[config.mk]
export PLATFORM = ihp-sg13g2
export DESIGN_NAME = rv_fan_thermal_ctrl_flat
export DESIGN_NICKNAME = d
export VERILOG_FILES = /design/src/rtl/rv_fan_thermal_ctrl_if.sv /design/src/rtl/rv_fan_thermal_ctrl.sv /design/src/flat_wrapper.sv
export SDC_FILE = /design/constraint.sdc
export NUM_CORES = 1
export LEC_CHECK = 0
export CORE_MARGIN = 35
export CORE_UTILIZATION = 35
export CTS_BUF_LIST = sg13g2_buf_8 sg13g2_buf_16
export DETAILED_ROUTE_END_ITERATION = 10
export DONT_BUFFER_PORTS = 1
export SETUP_SLACK_MARGIN = 0.3
export SLEW_MARGIN = 20
export SYNTH_ARGS = -nofsm -noshare
export SYNTH_HDL_FRONTEND = slang
export SYNTH_SLANG_ARGS = --single-unit
[constraint.sdc]
create_clock -name clk -period 5.2 [get_ports clk]
set_clock_uncertainty 0.05 [all_clocks]
set_input_delay 1.04 -clock clk [delete_from_list [all_inputs] [get_ports clk]]
set_output_delay 1.04 -clock clk [all_outputs]
set_load 0.01 [all_outputs]
[src/rtl/rv_fan_thermal_ctrl_if.sv]
// ---------------------------------------------------------------------------
// rv_fan_thermal_ctrl_if
// Register bus bundle for the thermal fan controller on the rv32
// peripheral bus.
//   adr : byte address (word index = adr[4:2])
//   cs  : chip select
//   rdy : bus ready / advance; writes and read captures happen only with rdy
//   we  : per-byte write enables
//   re  : read enable
//   dw  : write data
//   dr  : read data, valid the cycle after an accepted read
// The master drives the request side and the slave (the controller)
// returns dr.
// ---------------------------------------------------------------------------
`timescale 1ns/1ps
interface rv_fan_thermal_ctrl_if;
    logic [4:0]  adr;
    logic        cs;
    logic        rdy;
    logic [3:0]  we;
    logic        re;
    logic [31:0] dw;
    logic [31:0] dr;

    modport master (
        output adr, cs, rdy, we, re, dw,
        input  dr
    );

    modport slave (
        input  adr, cs, rdy, we, re, dw,
        output dr
    );
endinterface

[src/rtl/rv_fan_thermal_ctrl.sv]
// ---------------------------------------------------------------------------
// rv_fan_thermal_ctrl
// Closed-loop fan controller. Die-temperature samples from the sysmon
// conversion stream are box-averaged in groups of four; each new average
// drives a 5-level hysteretic FSM (COOL/LOW/MID/HIGH/CRIT) that picks the
// fan PWM duty. Entering CRIT raises a sticky alarm that software clears.
// Ports:
//   clk        : system clock
//   rst        : asynchronous active-high reset
//   bus        : register bus (slave modport)
//   eoc_i      : sysmon end-of-conversion strobe
//   channel_i  : sysmon channel of the current conversion
//   ad_data_i  : sysmon conversion result
//   fan_out_o  : registered PWM fan drive
//   alarm_o    : sticky over-temperature alarm
// Register map (word offsets):
//   0x00 CTRL   [0] auto_en, [15:8] manual_duty
//   0x04 TH_LO[15:0], TH_MID[31:16]
//   0x08 TH_HI[15:0], TH_CRIT[31:16]
//   0x0C HYST[15:0]
//   0x10 STATUS [2:0] state, [3] alarm (write 1 clears), [15:8] duty,
//               [31:16] filtered temperature
// ---------------------------------------------------------------------------
`timescale 1ns/1ps
module rv_fan_thermal_ctrl #(
    parameter logic [5:0]  TEMP_CH     = 6'd0,
    parameter int          PRESCALE_W  = 16,
    parameter logic [15:0] TH_LO_RST   = 16'h9000,
    parameter logic [15:0] TH_MID_RST  = 16'hA000,
    parameter logic [15:0] TH_HI_RST   = 16'hB000,
    parameter logic [15:0] TH_CRIT_RST = 16'hC000,
    parameter logic [15:0] HYST_RST    = 16'h0400,
    parameter logic [7:0]  DUTY_COOL   = 8'h00,
    parameter logic [7:0]  DUTY_LOW    = 8'h40,
    parameter logic [7:0]  DUTY_MID    = 8'h80,
    parameter logic [7:0]  DUTY_HIGH   = 8'hC0,
    parameter logic [7:0]  DUTY_CRIT   = 8'hFF
) (
    input  logic                    clk,
    input  logic                    rst,
    rv_fan_thermal_ctrl_if.slave    bus,
    input  logic                    eoc_i,
    input  logic [5:0]              channel_i,
    input  logic [15:0]             ad_data_i,
    output logic                    fan_out_o,
    output logic                    alarm_o
);

    localparam logic [2:0] ST_COOL = 3'd0;
    localparam logic [2:0] ST_LOW  = 3'd1;
    localparam logic [2:0] ST_MID  = 3'd2;
    localparam logic [2:0] ST_HIGH = 3'd3;
    localparam logic [2:0] ST_CRIT = 3'd4;

    localparam logic [2:0] W_CTRL   = 3'd0;
    localparam logic [2:0] W_TH01   = 3'd1;
    localparam logic [2:0] W_TH23   = 3'd2;
    localparam logic [2:0] W_HYST   = 3'd3;
    localparam logic [2:0] W_STATUS = 3'd4;

    // Software-visible configuration
    logic        autoEn_q;
    logic [7:0]  manualDuty_q;
    logic [15:0] thLo_q;
    logic [15:0] thMid_q;
    logic [15:0] thHi_q;
    logic [15:0] thCrit_q;
    logic [15:0] hyst_q;

    // Read pipeline
    logic        re1_q;
    logic [2:0]  adr1_q;
    logic [31:0] rdData;

    // Filter
    logic [17:0] acc_q;
    logic [1:0]  cnt_q;
    logic [15:0] filt_q;
    logic        upd_q;
    logic [17:0] filtSum;
    logic        tempSample;

    // FSM and alarm
    logic [2:0]  state_q;
    logic [2:0]  state_d;
    logic [2:0]  target;
    logic [15:0] thrCur;
    logic [15:0] thrFloor;
    logic        alarm_q;
    logic        alarm_d;
    logic        alarmClr;

    // PWM
    logic [PRESCALE_W-1:0] presc_q;
    logic [7:0]  pwmCnt_q;
    logic        fanOut_q;
    logic [7:0]  stateDuty;
    logic [7:0]  activeDuty;

    logic        wrAcc;
    logic [2:0]  wrWord;
    logic        unusedOk;

    assign wrAcc      = bus.cs && bus.rdy;
    assign wrWord     = bus.adr[4:2];
    assign tempSample = eoc_i && (channel_i == TEMP_CH);
    assign filtSum    = acc_q + {2'b00, ad_data_i};
    assign alarmClr   = wrAcc && (wrWord == W_STATUS) && bus.we[0] && bus.dw[3];
    assign unusedOk   = ^{bus.adr[1:0], filtSum[1:0]};

    // Configuration registers. Each byte lane is written on its own, so a
    // narrow store only touches the bytes it enables.
    always_ff @(posedge clk or posedge rst) begin
        if (rst) begin
            autoEn_q     <= 1'b1;
            manualDuty_q <= 8'h00;
            thLo_q       <= TH_LO_RST;
            thMid_q      <= TH_MID_RST;
            thHi_q       <= TH_HI_RST;
            thCrit_q     <= TH_CRIT_RST;
            hyst_q       <= HYST_RST;
        end else if (wrAcc) begin
            case (wrWord)
                W_CTRL: begin
                    if (bus.we[0]) autoEn_q     <= bus.dw[0];
                    if (bus.we[1]) manualDuty_q <= bus.dw[15:8];
                end
                W_TH01: begin
                    if (bus.we[0]) thLo_q[7:0]   <= bus.dw[7:0];
                    if (bus.we[1]) thLo_q[15:8]  <= bus.dw[15:8];
                    if (bus.we[2]) thMid_q[7:0]  <= bus.dw[23:16];
                    if (bus.we[3]) thMid_q[15:8] <= bus.dw[31:24];
                end
                W_TH23: begin
                    if (bus.we[0]) thHi_q[7:0]    <= bus.dw[7:0];
                    if (bus.we[1]) thHi_q[15:8]   <= bus.dw[15:8];
                    if (bus.we[2]) thCrit_q[7:0]  <= bus.dw[23:16];
                    if (bus.we[3]) thCrit_q[15:8] <= bus.dw[31:24];
                end
                W_HYST: begin
                    if (bus.we[0]) hyst_q[7:0]  <= bus.dw[7:0];
                    if (bus.we[1]) hyst_q[15:8] <= bus.dw[15:8];
                end
                default: ;
            endcase
        end
    end

    // Read request is registered on rdy; the data mux below then presents
    // the addressed word for the following cycle.
    always_ff @(posedge clk or posedge rst) begin
        if (rst) begin
            re1_q  <= 1'b0;
            adr1_q <= 3'd0;
        end else if (bus.rdy) begin
            re1_q  <= bus.re;
            adr1_q <= bus.adr[4:2];
        end
    end

    // Read data mux; unmapped words return zero.
    always_comb begin
        rdData = 32'h0;
        case (adr1_q)
            W_CTRL:   rdData = {16'h0, manualDuty_q, 7'h0, autoEn_q};
            W_TH01:   rdData = {thMid_q, thLo_q};
            W_TH23:   rdData = {thCrit_q, thHi_q};
            W_HYST:   rdData = {16'h0, hyst_q};
            W_STATUS: rdData = {filt_q, activeDuty, 4'h0, alarm_q, state_q};
            default:  rdData = 32'h0;
        endcase
    end

    assign bus.dr = re1_q ? rdData : 32'h0;

    // Box filter over four temperature samples. The fourth sample is folded
    // in directly so the average covers exactly four values, and upd flags
    // the fresh result for the FSM on the next cycle.
    always_ff @(posedge clk or posedge rst) begin
        if (rst) begin
            acc_q  <= 18'h0;
            cnt_q  <= 2'd0;
            filt_q <= 16'h0;
            upd_q  <= 1'b0;
        end else begin
            upd_q <= 1'b0;
            if (tempSample) begin
                if (cnt_q == 2'd3) begin
                    filt_q <= filtSum[17:2];
                    acc_q  <= 18'h0;
                    cnt_q  <= 2'd0;
                    upd_q  <= 1'b1;
                end else begin
                    acc_q <= filtSum;
                    cnt_q <= cnt_q + 2'd1;
                end
            end
        end
    end

    // Target level is the highest threshold the filtered value has reached.
    always_comb begin
        target = ST_COOL;
        if (filt_q >= thCrit_q)     target = ST_CRIT;
        else if (filt_q >= thHi_q)  target = ST_HIGH;
        else if (filt_q >= thMid_q) target = ST_MID;
        else if (filt_q >= thLo_q)  target = ST_LOW;
    end

    // Next state: climb straight to the target, but descend one level at a
    // time and only once the value drops below the current threshold minus
    // the hysteresis. The floor clamps at zero so a large hysteresis can
    // never wrap around and force a spurious step down.
    always_comb begin
        thrCur  = 16'h0;
        state_d = state_q;
        case (state_q)
            ST_LOW:  thrCur = thLo_q;
            ST_MID:  thrCur = thMid_q;
            ST_HIGH: thrCur = thHi_q;
            ST_CRIT: thrCur = thCrit_q;
            default: thrCur = 16'h0;
        endcase
        thrFloor = (thrCur > hyst_q) ? (thrCur - hyst_q) : 16'h0;
        if (upd_q) begin
            if (target > state_q) begin
                state_d = target;
            end else if ((state_q != ST_COOL) && (filt_q < thrFloor)) begin
                state_d = state_q - 3'd1;
            end
        end
    end

    // Alarm latches on entry to CRIT; a simultaneous software clear loses.
    always_comb begin
        alarm_d = alarm_q;
        if (alarmClr) alarm_d = 1'b0;
        if ((state_d == ST_CRIT) && (state_q != ST_CRIT)) alarm_d = 1'b1;
    end

    // FSM and alarm state registers.
    always_ff @(posedge clk or posedge rst) begin
        if (rst) begin
            state_q <= ST_COOL;
            alarm_q <= 1'b0;
        end else begin
            state_q <= state_d;
            alarm_q <= alarm_d;
        end
    end

    // Duty per FSM level; manual mode overrides the output only, the FSM
    // keeps tracking temperature underneath.
    always_comb begin
        stateDuty = DUTY_COOL;
        case (state_q)
            ST_LOW:  stateDuty = DUTY_LOW;
            ST_MID:  stateDuty = DUTY_MID;
            ST_HIGH: stateDuty = DUTY_HIGH;
            ST_CRIT: stateDuty = DUTY_CRIT;
            default: stateDuty = DUTY_COOL;
        endcase
        activeDuty = autoEn_q ? stateDuty : manualDuty_q;
    end

    // PWM: the 8-bit step counter advances once per prescaler wrap, and the
    // compare is registered. Duty changes are picked up at the next compare
    // without restarting the period.
    always_ff @(posedge clk or posedge rst) begin
        if (rst) begin
            presc_q  <= '0;
            pwmCnt_q <= 8'h00;
            fanOut_q <= 1'b0;
        end else begin
            presc_q <= presc_q + 1'b1;
            if (presc_q == '0) pwmCnt_q <= pwmCnt_q + 8'd1;
            fanOut_q <= (pwmCnt_q < activeDuty);
        end
    end

    assign fan_out_o = fanOut_q;
    assign alarm_o   = alarm_q;

endmodule

[src/flat_wrapper.sv]
// flat-port wrapper written by rule: the top's interface ports become plain ports
module rv_fan_thermal_ctrl_flat 
#(
    parameter logic [5:0]  TEMP_CH     = 6'd0,
    parameter int          PRESCALE_W  = 16,
    parameter logic [15:0] TH_LO_RST   = 16'h9000,
    parameter logic [15:0] TH_MID_RST  = 16'hA000,
    parameter logic [15:0] TH_HI_RST   = 16'hB000,
    parameter logic [15:0] TH_CRIT_RST = 16'hC000,
    parameter logic [15:0] HYST_RST    = 16'h0400,
    parameter logic [7:0]  DUTY_COOL   = 8'h00,
    parameter logic [7:0]  DUTY_LOW    = 8'h40,
    parameter logic [7:0]  DUTY_MID    = 8'h80,
    parameter logic [7:0]  DUTY_HIGH   = 8'hC0,
    parameter logic [7:0]  DUTY_CRIT   = 8'hFF
)
  (clk, rst, eoc_i, channel_i, ad_data_i, fan_out_o, alarm_o, bus_adr, bus_cs, bus_rdy, bus_we, bus_re, bus_dw, bus_dr);
  rv_fan_thermal_ctrl_if bus_i ();
  input  logic clk;
  input  logic rst;
  input  logic eoc_i;
  input  logic [5:0] channel_i;
  input  logic [15:0] ad_data_i;
  output logic fan_out_o;
  output logic alarm_o;
  input wire logic [$bits(bus_i.adr)-1:0] bus_adr;
  input wire logic [$bits(bus_i.cs)-1:0] bus_cs;
  input wire logic [$bits(bus_i.rdy)-1:0] bus_rdy;
  input wire logic [$bits(bus_i.we)-1:0] bus_we;
  input wire logic [$bits(bus_i.re)-1:0] bus_re;
  input wire logic [$bits(bus_i.dw)-1:0] bus_dw;
  output wire logic [$bits(bus_i.dr)-1:0] bus_dr;
  assign bus_i.adr = bus_adr;
  assign bus_i.cs = bus_cs;
  assign bus_i.rdy = bus_rdy;
  assign bus_i.we = bus_we;
  assign bus_i.re = bus_re;
  assign bus_i.dw = bus_dw;
  assign bus_dr = bus_i.dr;
  rv_fan_thermal_ctrl #(.TEMP_CH(TEMP_CH), .PRESCALE_W(PRESCALE_W), .TH_LO_RST(TH_LO_RST), .TH_MID_RST(TH_MID_RST), .TH_HI_RST(TH_HI_RST), .TH_CRIT_RST(TH_CRIT_RST), .HYST_RST(HYST_RST), .DUTY_COOL(DUTY_COOL), .DUTY_LOW(DUTY_LOW), .DUTY_MID(DUTY_MID), .DUTY_HIGH(DUTY_HIGH), .DUTY_CRIT(DUTY_CRIT)) u_core (.clk(clk), .rst(rst), .bus(bus_i), .eoc_i(eoc_i), .channel_i(channel_i), .ad_data_i(ad_data_i), .fan_out_o(fan_out_o), .alarm_o(alarm_o));
endmodule
==> flow_metrics.tcl, run 1 <==
set metrics [dict create \
    outcome "finished, violations left" \
    violations "max-fanout violations" \
    yosysSeqAreaShare_pct 37.0 \
    die_w_um 315 \
    place.gp.congestion 0.513 \
    cts_made_buffers 49 \
    p_switching_mw 1.14 \
    die_y_um 315 \
    worstSetupPathType "flop to flop" \
    worst_pin_slew_ns 0.697 \
    fin_setup_tns_ns 0 \
    setup_violations 0 \
    cts.path.max_buffers 3 \
    track_usage_pct 6.57 \
    cts_resized 0 \
    whs_ns 0.233 \
    drtIter0Drc 667 \
    arrival_ns 3.71 \
    io_pins 103 \
    p_per_area_nw_per_um2 194 \
    grt_overflow 0 \
    p_sw_share_pct 26.3 \
    cp-endpoint "u_core.state_q[1]$_DFF_PP0_" \
    syn-num-nets 1544 \
    drv_fanout 1 \
    synth_area_um2 21100 \
    ys.flop_type "dfrbpq_1" \
    rows 64 \
    dpl-instance-area_um2 20800 \
    clk_latency_ns 0.37 \
    core-area_um2 59300 \
    synth.top_cells.by_area "dfrbpq_1 (37%), mux2_1 (7.9%), o21ai_1 (6.5%)" \
    hpwl_um 41400 \
    dr_total_vias 10750 \
    timing.rr.start "u_core.state_q[0]$_DFF_PP0_" \
    min_path_type "flop to flop" \
    vias_per_cell 7.13 \
    wl_um 51100 \
    metal2_usage_pct 15.9 \
    min_period_ns 3.51 \
    p_leak_nw 2430 \
    area_delta_synth_final_pct 6.04 \
    critPathLaunchType "flop" \
    ys_types 38 \
    cts_sinks 159 \
    h-tree-depth 5 \
    startpoint "u_core.state_q[0]$_DFF_PP0_" \
    fmax_mhz 285 \
    rrSetupSlack_ns 1.69 \
    cts_setup_buffers 0 \
    synth_top_area_share_pct 37.0 \
    comb_power_share_pct 22.4 \
    grt_pass1_wl_um 75400 \
    grt_max_degree 17 \
    numPortBuffers 0 \
    peakVddDrop_mv 3.05 \
    start_util_pct 35.5 \
    cts_tree "built" \
    pwr-share-seq_pct 46.9 \
    netlist_top_cells_count "nand2_1 (173), dfrbpq_1 (159), o21ai_1 (151), nor2_1 (109), buf_1 (100)" \
    max-slew-margin-rel_pct 72.2 \
    cp-end-kind "flop" \
    clockRootBuffer "buf_8" \
    nets 1578 \
    drc 0 \
    grt.busiest_layer "Metal2" \
    slew_viol_final 0 \
    use_metal4_pct 0.377 \
    ant_nets 0 \
    yosysMostFrequentCell "nand2_1" \
    antenna_found_initial 0 \
    clkTransAtPathRegs_ns 0.03 \
    rsz0062_at_grt "false" \
    netlist_instances 1475 \
    fp.dieArea_um2 99400 \
    wl_per_cell_um 33.9 \
    stdcell_count 1508 \
    worstReg2RegEnd "u_core.state_q[1]$_DFF_PP0_" \
    num_antenna_cells 0 \
    cp_max_fo 8 \
    grt_use_metal3_pct 10.6 \
    syn_avg_cell_area_um2 14.3 \
    pwr-share-clk_pct 30.8 \
    drive_gt1_share_pct 4.24 \
    finalHoldViolCount 0 \
    synth_warnings 1 \
    final.period_utilization_pct 67.5 \
    taps 0 \
    maxCapViolations 0 \
    p_int_mw 3.19 \
    drt_pre_antenna_iters 4 \
    dp_cells 1458 \
    grt_pass1_vias 10325 \
    synth-seq-cells 159 \
    hold_buffers 0 \
    required_ns 5.40 \
    reg2reg_depth 19 \
    yosys.area.top_type "dfrbpq_1" \
    stdcell_area_um2 22300 \
]
==> cell type report <==
type	count	area [um^2]
sequential	159	7790
timing repair buffer	96	697
clock buffer	49	1500
fill	3729	37000
clock inverter	1	5.44
inverter	79	430
multi-input combinational	1124	11900
==> metrics by stage <==
stage / power, mW / setup WS [ns] / utilization (%)
3_5_place_dp: 2.99 / 1.51 / 35.1
5_1_grt: 4.51 / 1.40 / 37.6
2_1_floorplan: 2.77 / 1.20 / -
3_3_place_gp: 2.97 / 1.57 / 35.1
6_report: 4.33 / 1.69 / 37.6
4_1_cts: 4.33 / 1.75 / 37.6
==> how the worst min path moves through the flow <==
stage                                     to                     startpoint  cells past startpoint
2_1_floorplan   u_core.presc_q[15]$_DFF_PP0_   u_core.presc_q[15]$_DFF_PP0_                      1
3_3_place_gp     u_core.cnt_q[1]$_DFFE_PP0P_    u_core.cnt_q[1]$_DFFE_PP0P_                      1
3_5_place_dp   u_core.thLo_q[15]$_DFFE_PP1P_  u_core.thLo_q[15]$_DFFE_PP1P_                      2
4_1_cts        u_core.thLo_q[15]$_DFFE_PP1P_  u_core.thLo_q[15]$_DFFE_PP1P_                      2
5_1_grt         u_core.presc_q[15]$_DFF_PP0_   u_core.presc_q[15]$_DFF_PP0_                      1
6_report        u_core.filt_q[7]$_DFFE_PP0P_   u_core.filt_q[7]$_DFFE_PP0P_                      2
==> flip-flops by register name, summed over array words and instances (netlist names) <==
signal and cells:
u_core.re1_q 1, u_core.upd_q 1, u_core.fan_out_o 1, u_core.cnt_q 2
u_core.presc_q 16, u_core.acc_q 18, u_core.manualDuty_q 8, u_core.autoEn_q 1
u_core.pwmCnt_q 8, u_core.thLo_q 16, u_core.adr1_q 3, u_core.thCrit_q 16
u_core.hyst_q 16, u_core.state_q 3, u_core.filt_q 16, u_core.thMid_q 16
u_core.thHi_q 16, u_core.alarm_o 1
==> logic make-up after synthesis <==
kind of cell | share of synthesized area, %
XOR/XNOR | 5.65
AND/OR/NAND/NOR | 24.1
multiplexers | 9.37
AO/OA/AOI/OAI | 17.4
flip-flops | 37.0
buffers and inverters | 6.48
==> placed cells by master (no fill, tap or decap), types with 5 or more instances in the layout <==
| cell | Yosys | routed |
|---|---|---|
| a21o_1 | 32 | 32 |
| a21oi_1 | 90 | 90 |
| a221oi_1 | 30 | 30 |
| a22oi_1 | 55 | 55 |
| and2_1 | 45 | 45 |
| and3_1 | 7 | 7 |
| and4_1 | 5 | 5 |
| buf_1 | 100 | 96 |
| buf_16 | 1 | 16 |
| buf_8 | 3 | 33 |
| dfrbpq_1 | 159 | 159 |
| inv_1 | 79 | 80 |
| mux2_1 | 92 | 92 |
| mux4_1 | 8 | 8 |
| nand2_1 | 173 | 173 |
| nand2b_1 | 29 | 29 |
| nand3_1 | 49 | 49 |
| nand3b_1 | 19 | 19 |
| nand4_1 | 25 | 25 |
| nor2_1 | 109 | 109 |
| nor2b_1 | 27 | 27 |
| nor3_1 | 39 | 39 |
| nor4_1 | 23 | 23 |
| o21ai_1 | 151 | 151 |
| or2_1 | 11 | 11 |
| or3_1 | 6 | 6 |
| xnor2_1 | 58 | 58 |
| xor2_1 | 24 | 24 |
==> critical path, stage by stage, from the launching register on <==
cell	delay, ns
dfrbpq_1	0.30
nor2b_2	0.22
buf_1	0.23
buf_1	0.23
a22oi_1	0.10
mux2_1	0.22
nor2_1	0.11
a21oi_1	0.06
o21ai_1	0.14
a21oi_1	0.06
or4_1	0.29
a221oi_1	0.30
nor4_1	0.11
nand3b_1	0.12
a221oi_1	0.13
nand2_2	0.10
o21ai_1	0.23
nand4_1	0.19
or3_1	0.16
nand3_1	0.04
==> power groups by stage <==
stage          Combinational, mW  Sequential (mW)  Clock [mW]
5_1_grt                     1.06             2.05        1.40
6_report                   0.969             2.03        1.33
3_3_place_gp               0.928             2.04           0
2_1_floorplan              0.814             1.96           0
4_1_cts                    0.954             2.03        1.34
3_5_place_dp               0.948             2.04           0
==> layer usage <==
layer	wire length, um	share of wire (%)	up-vias
Metal4	2740	5.4	4
Metal2	25700	50	5026
Metal5	25	0.049	-
Metal3	22600	44	376
Metal1	-	-	5344
(Power assumes the default switching activity.)
==> run 2, diff against run 1 <==
==> constraint.sdc (replaced) <==
create_clock -name clk -period 3.2 [get_ports clk]
set_clock_uncertainty 0.05 [all_clocks]
set_input_delay 0.64 -clock clk [delete_from_list [all_inputs] [get_ports clk]]
set_output_delay 0.64 -clock clk [all_outputs]
set_load 0.01 [all_outputs]
==> flow_metrics.tcl, run 2 (synthesis results as in run 1) <==
set metrics [dict create \
    worstReg2RegEnd "u_core.state_q[1]$_DFF_PP0_" \
    outcome "finished, violations left" \
    core-area_um2 59300 \
    min_path_type "flop to flop" \
    vias_per_cell 7.04 \
    finalPower_mw 7.28 \
    cts_made_buffers 49 \
    cp_max_fo 6 \
    start_util_pct 35.5 \
    drive_gt1_share_pct 7.31 \
    final.period_utilization_pct 96.6 \
    layout_common_cells "nand2_1 (170), dfrbpq_1 (156), o21ai_1 (151), buf_1 (151), nor2_1 (106)" \
    grt_max_degree 17 \
    place.gp.congestion 0.513 \
    setup_violations 0 \
    wl_metal3_um 23000 \
    critPathMaxStageDelay_ns 0.29 \
    finalHoldViolCount 0 \
    drtIter0Drc 869 \
    fp.dieArea_um2 99400 \
    antenna_found_initial 0 \
    die_y_um 315 \
    whs_path_depth 1 \
    cts_sinks 159 \
    stdcell_count 1587 \
    worstPathCellList "nor2b_2, buf_2, and2_1, nor2_2, a221oi_1, buf_2, nor3_2, a21oi_2, nor3_2, or4_1, mux2_2, nor3_2, nor4_2, a221oi_1, nand2_2, buf_2, nor4_2, nor4_2, buf_1, o21ai_1, nand3_1" \
    regArea_um2 7790 \
    worstSetupPathType "flop to flop" \
    num_antenna_cells 0 \
    reg2reg_depth 21 \
    area_delta_synth_final_pct 9.97 \
    rrSetupSlack_ns 0.11 \
    cts.path.max_buffers 3 \
    p_per_area_nw_per_um2 314 \
    h-tree-depth 5 \
    grt_overflow 0 \
    maxCapViolations 0 \
    peakVddDrop_mv 6.56 \
    dp_cells 1480 \
    multiInputGateArea_um2 12000 \
    hold_buffers 0 \
    worst_pin_slew_ns 0.692 \
    p_leak_nw 2380 \
    grt_pass1_wl_um 78100 \
    drt_pre_antenna_iters 5 \
    nets 1657 \
    taps 0 \
    clockRootBuffer "buf_8" \
    cp-end-kind "flop" \
    fmax_mhz 324 \
    drv_fanout 1 \
    crit_slowest_cell "or4_1" \
    track_usage_pct 6.82 \
    ant_nets 0 \
    largest_register "u_core.acc_q" \
    slew_viol_final 0 \
    rsz0062_at_grt "true" \
    hp-start "u_core.presc_q[15]$_DFF_PP0_" \
    io_pins 103 \
    wl_per_cell_um 33.5 \
    layout_commonest_cell "nand2_1" \
    violations "max-fanout violations" \
    grt_pass1_vias 10519 \
    max-slew-margin-rel_pct 72.4 \
    post-route-util_pct 39.0 \
    timing.rr.start "u_core.state_q[0]$_DFF_PP0_" \
    largest_reg_flops 18 \
    die_w_um 315 \
    place_ws_ns 0.0692 \
    clkTransAtPathRegs_ns 0.03 \
    timing.final.ws_setup_ns 0.110 \
    critPathLaunchType "flop" \
    min_period_ns 3.09 \
    drc 0 \
    arrival_ns 3.28 \
    cts_tree "built" \
    n_fill_cell 3713 \
    rows 64 \
    wl_um 53200 \
    min_to "u_core.presc_q[15]$_DFF_PP0_" \
    wl_metal2_um 26700 \
    hpwl_um 42500 \
    wl_metal4_um 3440 \
    dr_total_vias 11171 \
    numPortBuffers 0 \
    clk_latency_ns 0.38 \
    required_ns 3.39 \
]
run 2: cell count changes in the layout (fill, tap and decap cells not counted), moves of 4 or more:
cell,change
nor3_2,+4
a21oi_1,-5
a21oi_2,+5
buf_1,+55
nor4_2,+4
nor4_1,-4
buf_2,+17
buf_8,+4
nor3_1,-4
run 2: power breakdown:
group,internal (mW),switching [mW]
Sequential,3.04,0.260
Combinational,0.810,0.993
Clock,1.48,0.689
run 2: area by class of cell:
type,instances,area share [%]
Clock buffer,49,6.49
Clock inverter,1,0.0235
Inverter,79,1.86
Multi-Input combinational cell,1124,52.0
Sequential cell,159,33.6
Timing Repair Buffer,175,5.99
run 2: critical path: cells and delay by family (launching register included):
kind	cells	cell delay [ns]
and+or+nand+nor	12	1.42
DFF	1	0.23
buffers and inverters	4	0.46
AOI/OAI and AO/OA	4	0.58
muxes	1	0.21
run 2: worst max-delay path by stage:
stage | from | to | slack [ns]
3_5_place_dp | ad_data_i[1] | u_core.acc_q[17]$_DFFE_PP0P_ | 0.07
5_1_grt | u_core.state_q[0]$_DFF_PP0_ | u_core.state_q[1]$_DFF_PP0_ | -0.04
4_1_cts | u_core.state_q[2]$_DFF_PP0_ | u_core.state_q[1]$_DFF_PP0_ | 0.30
6_report | u_core.state_q[0]$_DFF_PP0_ | u_core.state_q[1]$_DFF_PP0_ | 0.11
2_1_floorplan | ad_data_i[1] | u_core.acc_q[17]$_DFFE_PP0P_ | 0.36
3_3_place_gp | ad_data_i[1] | u_core.acc_q[17]$_DFFE_PP0P_ | 0.13
run 2: stage by stage:
step / area (um^2) / setup TNS, ns / hold slack (ns)
5_1_grt: 23200 / -0.0493 / 0.248
3_5_place_dp: 21000 / 0 / 0.223
4_1_cts: 23000 / 0 / 0.234
3_3_place_gp: 21000 / 0 / 0.220
6_report: 23200 / 0 / 0.228
2_1_floorplan: 21100 / 0 / 0.210
run 2: what timing repair did:
action,CTS,global route
pin swaps,32,30
setup buffers,35,22
setup endpoints to repair,3,9
gates resized for setup,32,11
run 2: metal layers:
| metal | vias to the layer above | part of all wire [%] | global-route usage (%) |
|---|---|---|---|
| Metal4 | 5 | 6.5 | 0.257 |
| Metal2 | 5185 | 50 | 16.9 |
| Metal5 | - | 0.049 | 0 |
| Metal1 | 5509 | - | - |
| Metal3 | 472 | 43 | 10.8 |
==> run 3, diff against run 2 <==
--- a/config.mk
+++ b/config.mk
@@ -10,6 +10,8 @@
 export CTS_BUF_LIST = sg13g2_buf_8 sg13g2_buf_16
 export DETAILED_ROUTE_END_ITERATION = 10
 export DONT_BUFFER_PORTS = 1
+export MAX_ROUTING_LAYER = Metal4
+export RECOVER_POWER = 100
 export SETUP_SLACK_MARGIN = 0.3
 export SLEW_MARGIN = 20
 export SYNTH_ARGS = -nofsm -noshare
==> constraint.sdc (replaced) <==
create_clock -name clk -period 3.5 [get_ports clk]
set_clock_uncertainty 0.05 [all_clocks]
set_input_delay 0.7 -clock clk [delete_from_list [all_inputs] [get_ports clk]]
set_output_delay 0.7 -clock clk [all_outputs]
set_load 0.01 [all_outputs]
==> flow_metrics.tcl, run 3 (synthesis results as in run 1) <==
set metrics [dict create \
    p_per_area_nw_per_um2 288 \
    crit_top_cell "o21ai_1" \
    setup_violations 0 \
    maxCapViolations 0 \
    p_sw_share_pct 26.6 \
    largest_reg_flops 18 \
    io_pins 103 \
    n_fill_cell 3721 \
    reg2reg_depth 17 \
    p_switching_mw 1.74 \
    drt_pre_antenna_iters 5 \
    track_usage_pct 9.17 \
    fmax_mhz 315 \
    critPathMaxStageDelay_ns 0.31 \
    grt_pass1_wl_um 75800 \
    taps 0 \
    slew_viol_final 0 \
    clk_latency_ns 0.37 \
    wl_um 51900 \
    finalPower_mw 6.54 \
    clockRootBuffer "buf_8" \
    numPortBuffers 0 \
    finalHoldViolCount 0 \
    cp-end-kind "flop" \
    pwr-share-seq_pct 46.2 \
    drc 0 \
    startpoint "u_core.state_q[1]$_DFF_PP0_" \
    worst_pin_slew_ns 0.749 \
    top_layer "Metal4" \
    hpwl_um 41700 \
    required_ns 3.71 \
    nets 1608 \
    wl_metal2_um 25800 \
    dr_total_vias 10821 \
    place.gp.congestion 0.633 \
    clkTransAtPathRegs_ns 0.03 \
    critPathBufInv 2 \
    max-slew-margin-rel_pct 70.1 \
    place_ws_ns 0.228 \
    h-tree-depth 5 \
    drv_fanout 1 \
    whs_path_depth 1 \
    cts_made_buffers 49 \
    peakVddDrop_mv 13.4 \
    layout_commonest_cell "nand2_1" \
    layout_common_cells "nand2_1 (173), dfrbpq_1 (157), o21ai_1 (151), buf_1 (114), nor2_1 (107)" \
    cp_max_fo 8 \
    wl_metal3_um 23100 \
    start_util_pct 35.5 \
    post-route-util_pct 38.3 \
    outcome "finished, violations left" \
    min_to "u_core.presc_q[15]$_DFF_PP0_" \
    rsz0062_at_grt "false" \
    p_leak_nw 2410 \
    drtIter0Drc 823 \
    fp.dieArea_um2 99400 \
    timing.rr.start "u_core.state_q[1]$_DFF_PP0_" \
    comb_power_share_pct 23.4 \
    cts.path.max_buffers 3 \
    violations "max-fanout violations" \
    rrSetupSlack_ns 0.33 \
    antenna_found_initial 0 \
    cts_sinks 159 \
    core-area_um2 59300 \
    worstSetupPathType "flop to flop" \
    grt_max_degree 17 \
    arrival_ns 3.38 \
    die_w_um 315 \
    die_y_um 315 \
    num_antenna_cells 0 \
    wl_per_cell_um 33.7 \
    min_period_ns 3.17 \
    pwr-share-clk_pct 30.4 \
    hp-start "u_core.presc_q[15]$_DFF_PP0_" \
    min_path_type "flop to flop" \
    area_delta_synth_final_pct 7.78 \
    vias_per_cell 7.04 \
    worstReg2RegEnd "u_core.state_q[1]$_DFF_PP0_" \
    fin_setup_tns_ns 0 \
    rows 64 \
    p_int_mw 4.80 \
    grt_pass1_vias 10396 \
    crit_slowest_cell "or4_1" \
    worstPathCellList "inv_1, buf_1, mux2_1, a21oi_1, o21ai_1, a21oi_2, nor3_1, or4_1, a221oi_1, nor2_2, xnor2_1, a21oi_1, o21ai_1, o21ai_1, nand4_1, or3_1, nand3_1" \
    wl_metal4_um 2940 \
    crit_family "compound AO/OA/AOI/OAI gates" \
    grt_overflow 0 \
    cts_tree "built" \
    final.period_utilization_pct 90.6 \
    critPathLaunchType "flop" \
    ant_nets 0 \
    largest_register "u_core.acc_q" \
    timing.final.ws_setup_ns 0.328 \
    drive_gt1_share_pct 5.98 \
]
==> run 3: changes by cell type in the layout (fill, tap and decap cells not counted), sizes merged <==
| cell | change |
|---|---|
| buf | -49 |
==> run 3: how the worst max path moves through the flow <==
stage | to | slack [ns] | depth (start not counted)
finish | u_core.state_q[1]$_DFF_PP0_ | 0.33 | 17
floorplan | u_core.acc_q[17]$_DFFE_PP0P_ | 0.60 | 17
global placement | u_core.state_q[1]$_DFF_PP0_ | 0.31 | 18
detailed placement | u_core.acc_q[17]$_DFFE_PP0P_ | 0.23 | 18
global route | u_core.state_q[0]$_DFF_PP0_ | 0.13 | 17
CTS | u_core.state_q[1]$_DFF_PP0_ | 0.31 | 18
==> run 3: per-stage QoR <==
| step | cells | area, um^2 | hold slack, ns |
|---|---|---|---|
| finish | 1538 | 22700 | 0.233 |
| CTS | 1514 | 22400 | 0.232 |
| floorplan | 1475 | 21100 | 0.210 |
| global placement | 1459 | 20800 | 0.221 |
| detailed placement | 1459 | 20800 | 0.222 |
| global route | 1538 | 22700 | 0.252 |
==> run 3: layout make-up <==
type | instances | area [um^2] | area share [%]
repair buffers | 126 | 982 | 4.32
flip-flops and latches | 159 | 7790 | 34.3
clock buffers | 49 | 1500 | 6.63
multi-input cells | 1124 | 12000 | 52.8
inverters | 79 | 430 | 1.89
clock inverters | 1 | 5.44 | 0.0240
==> run 3: metal layers <==
| metal | vias up | track usage [%] |
|---|---|---|
| Metal3 | 382 | 10.7 |
| Metal1 | 5401 | - |
| Metal5 | - | - |
| Metal2 | 5038 | 16.2 |
| Metal4 | 0 | 0.257 |
==> run 3: timing repair <==
action / in CTS / in global routing
gates resized for setup: 1 / 30
hold buffers: 0 / 0
setup endpoints to repair: 2 / 3
pin swaps: 4 / 19
setup buffers: 5 / 24
==> run 3: power by group through the flow <==
stage | Sequential (mW) | Clock, mW | Combinational (mW)
2_1_floorplan | 2.89 | 0 | 1.21
3_3_place_gp | 3.03 | 0 | 1.38
3_5_place_dp | 3.04 | 0 | 1.41
4_1_cts | 3.02 | 2.00 | 1.42
5_1_grt | 3.05 | 2.07 | 1.68
6_report | 3.02 | 1.99 | 1.53
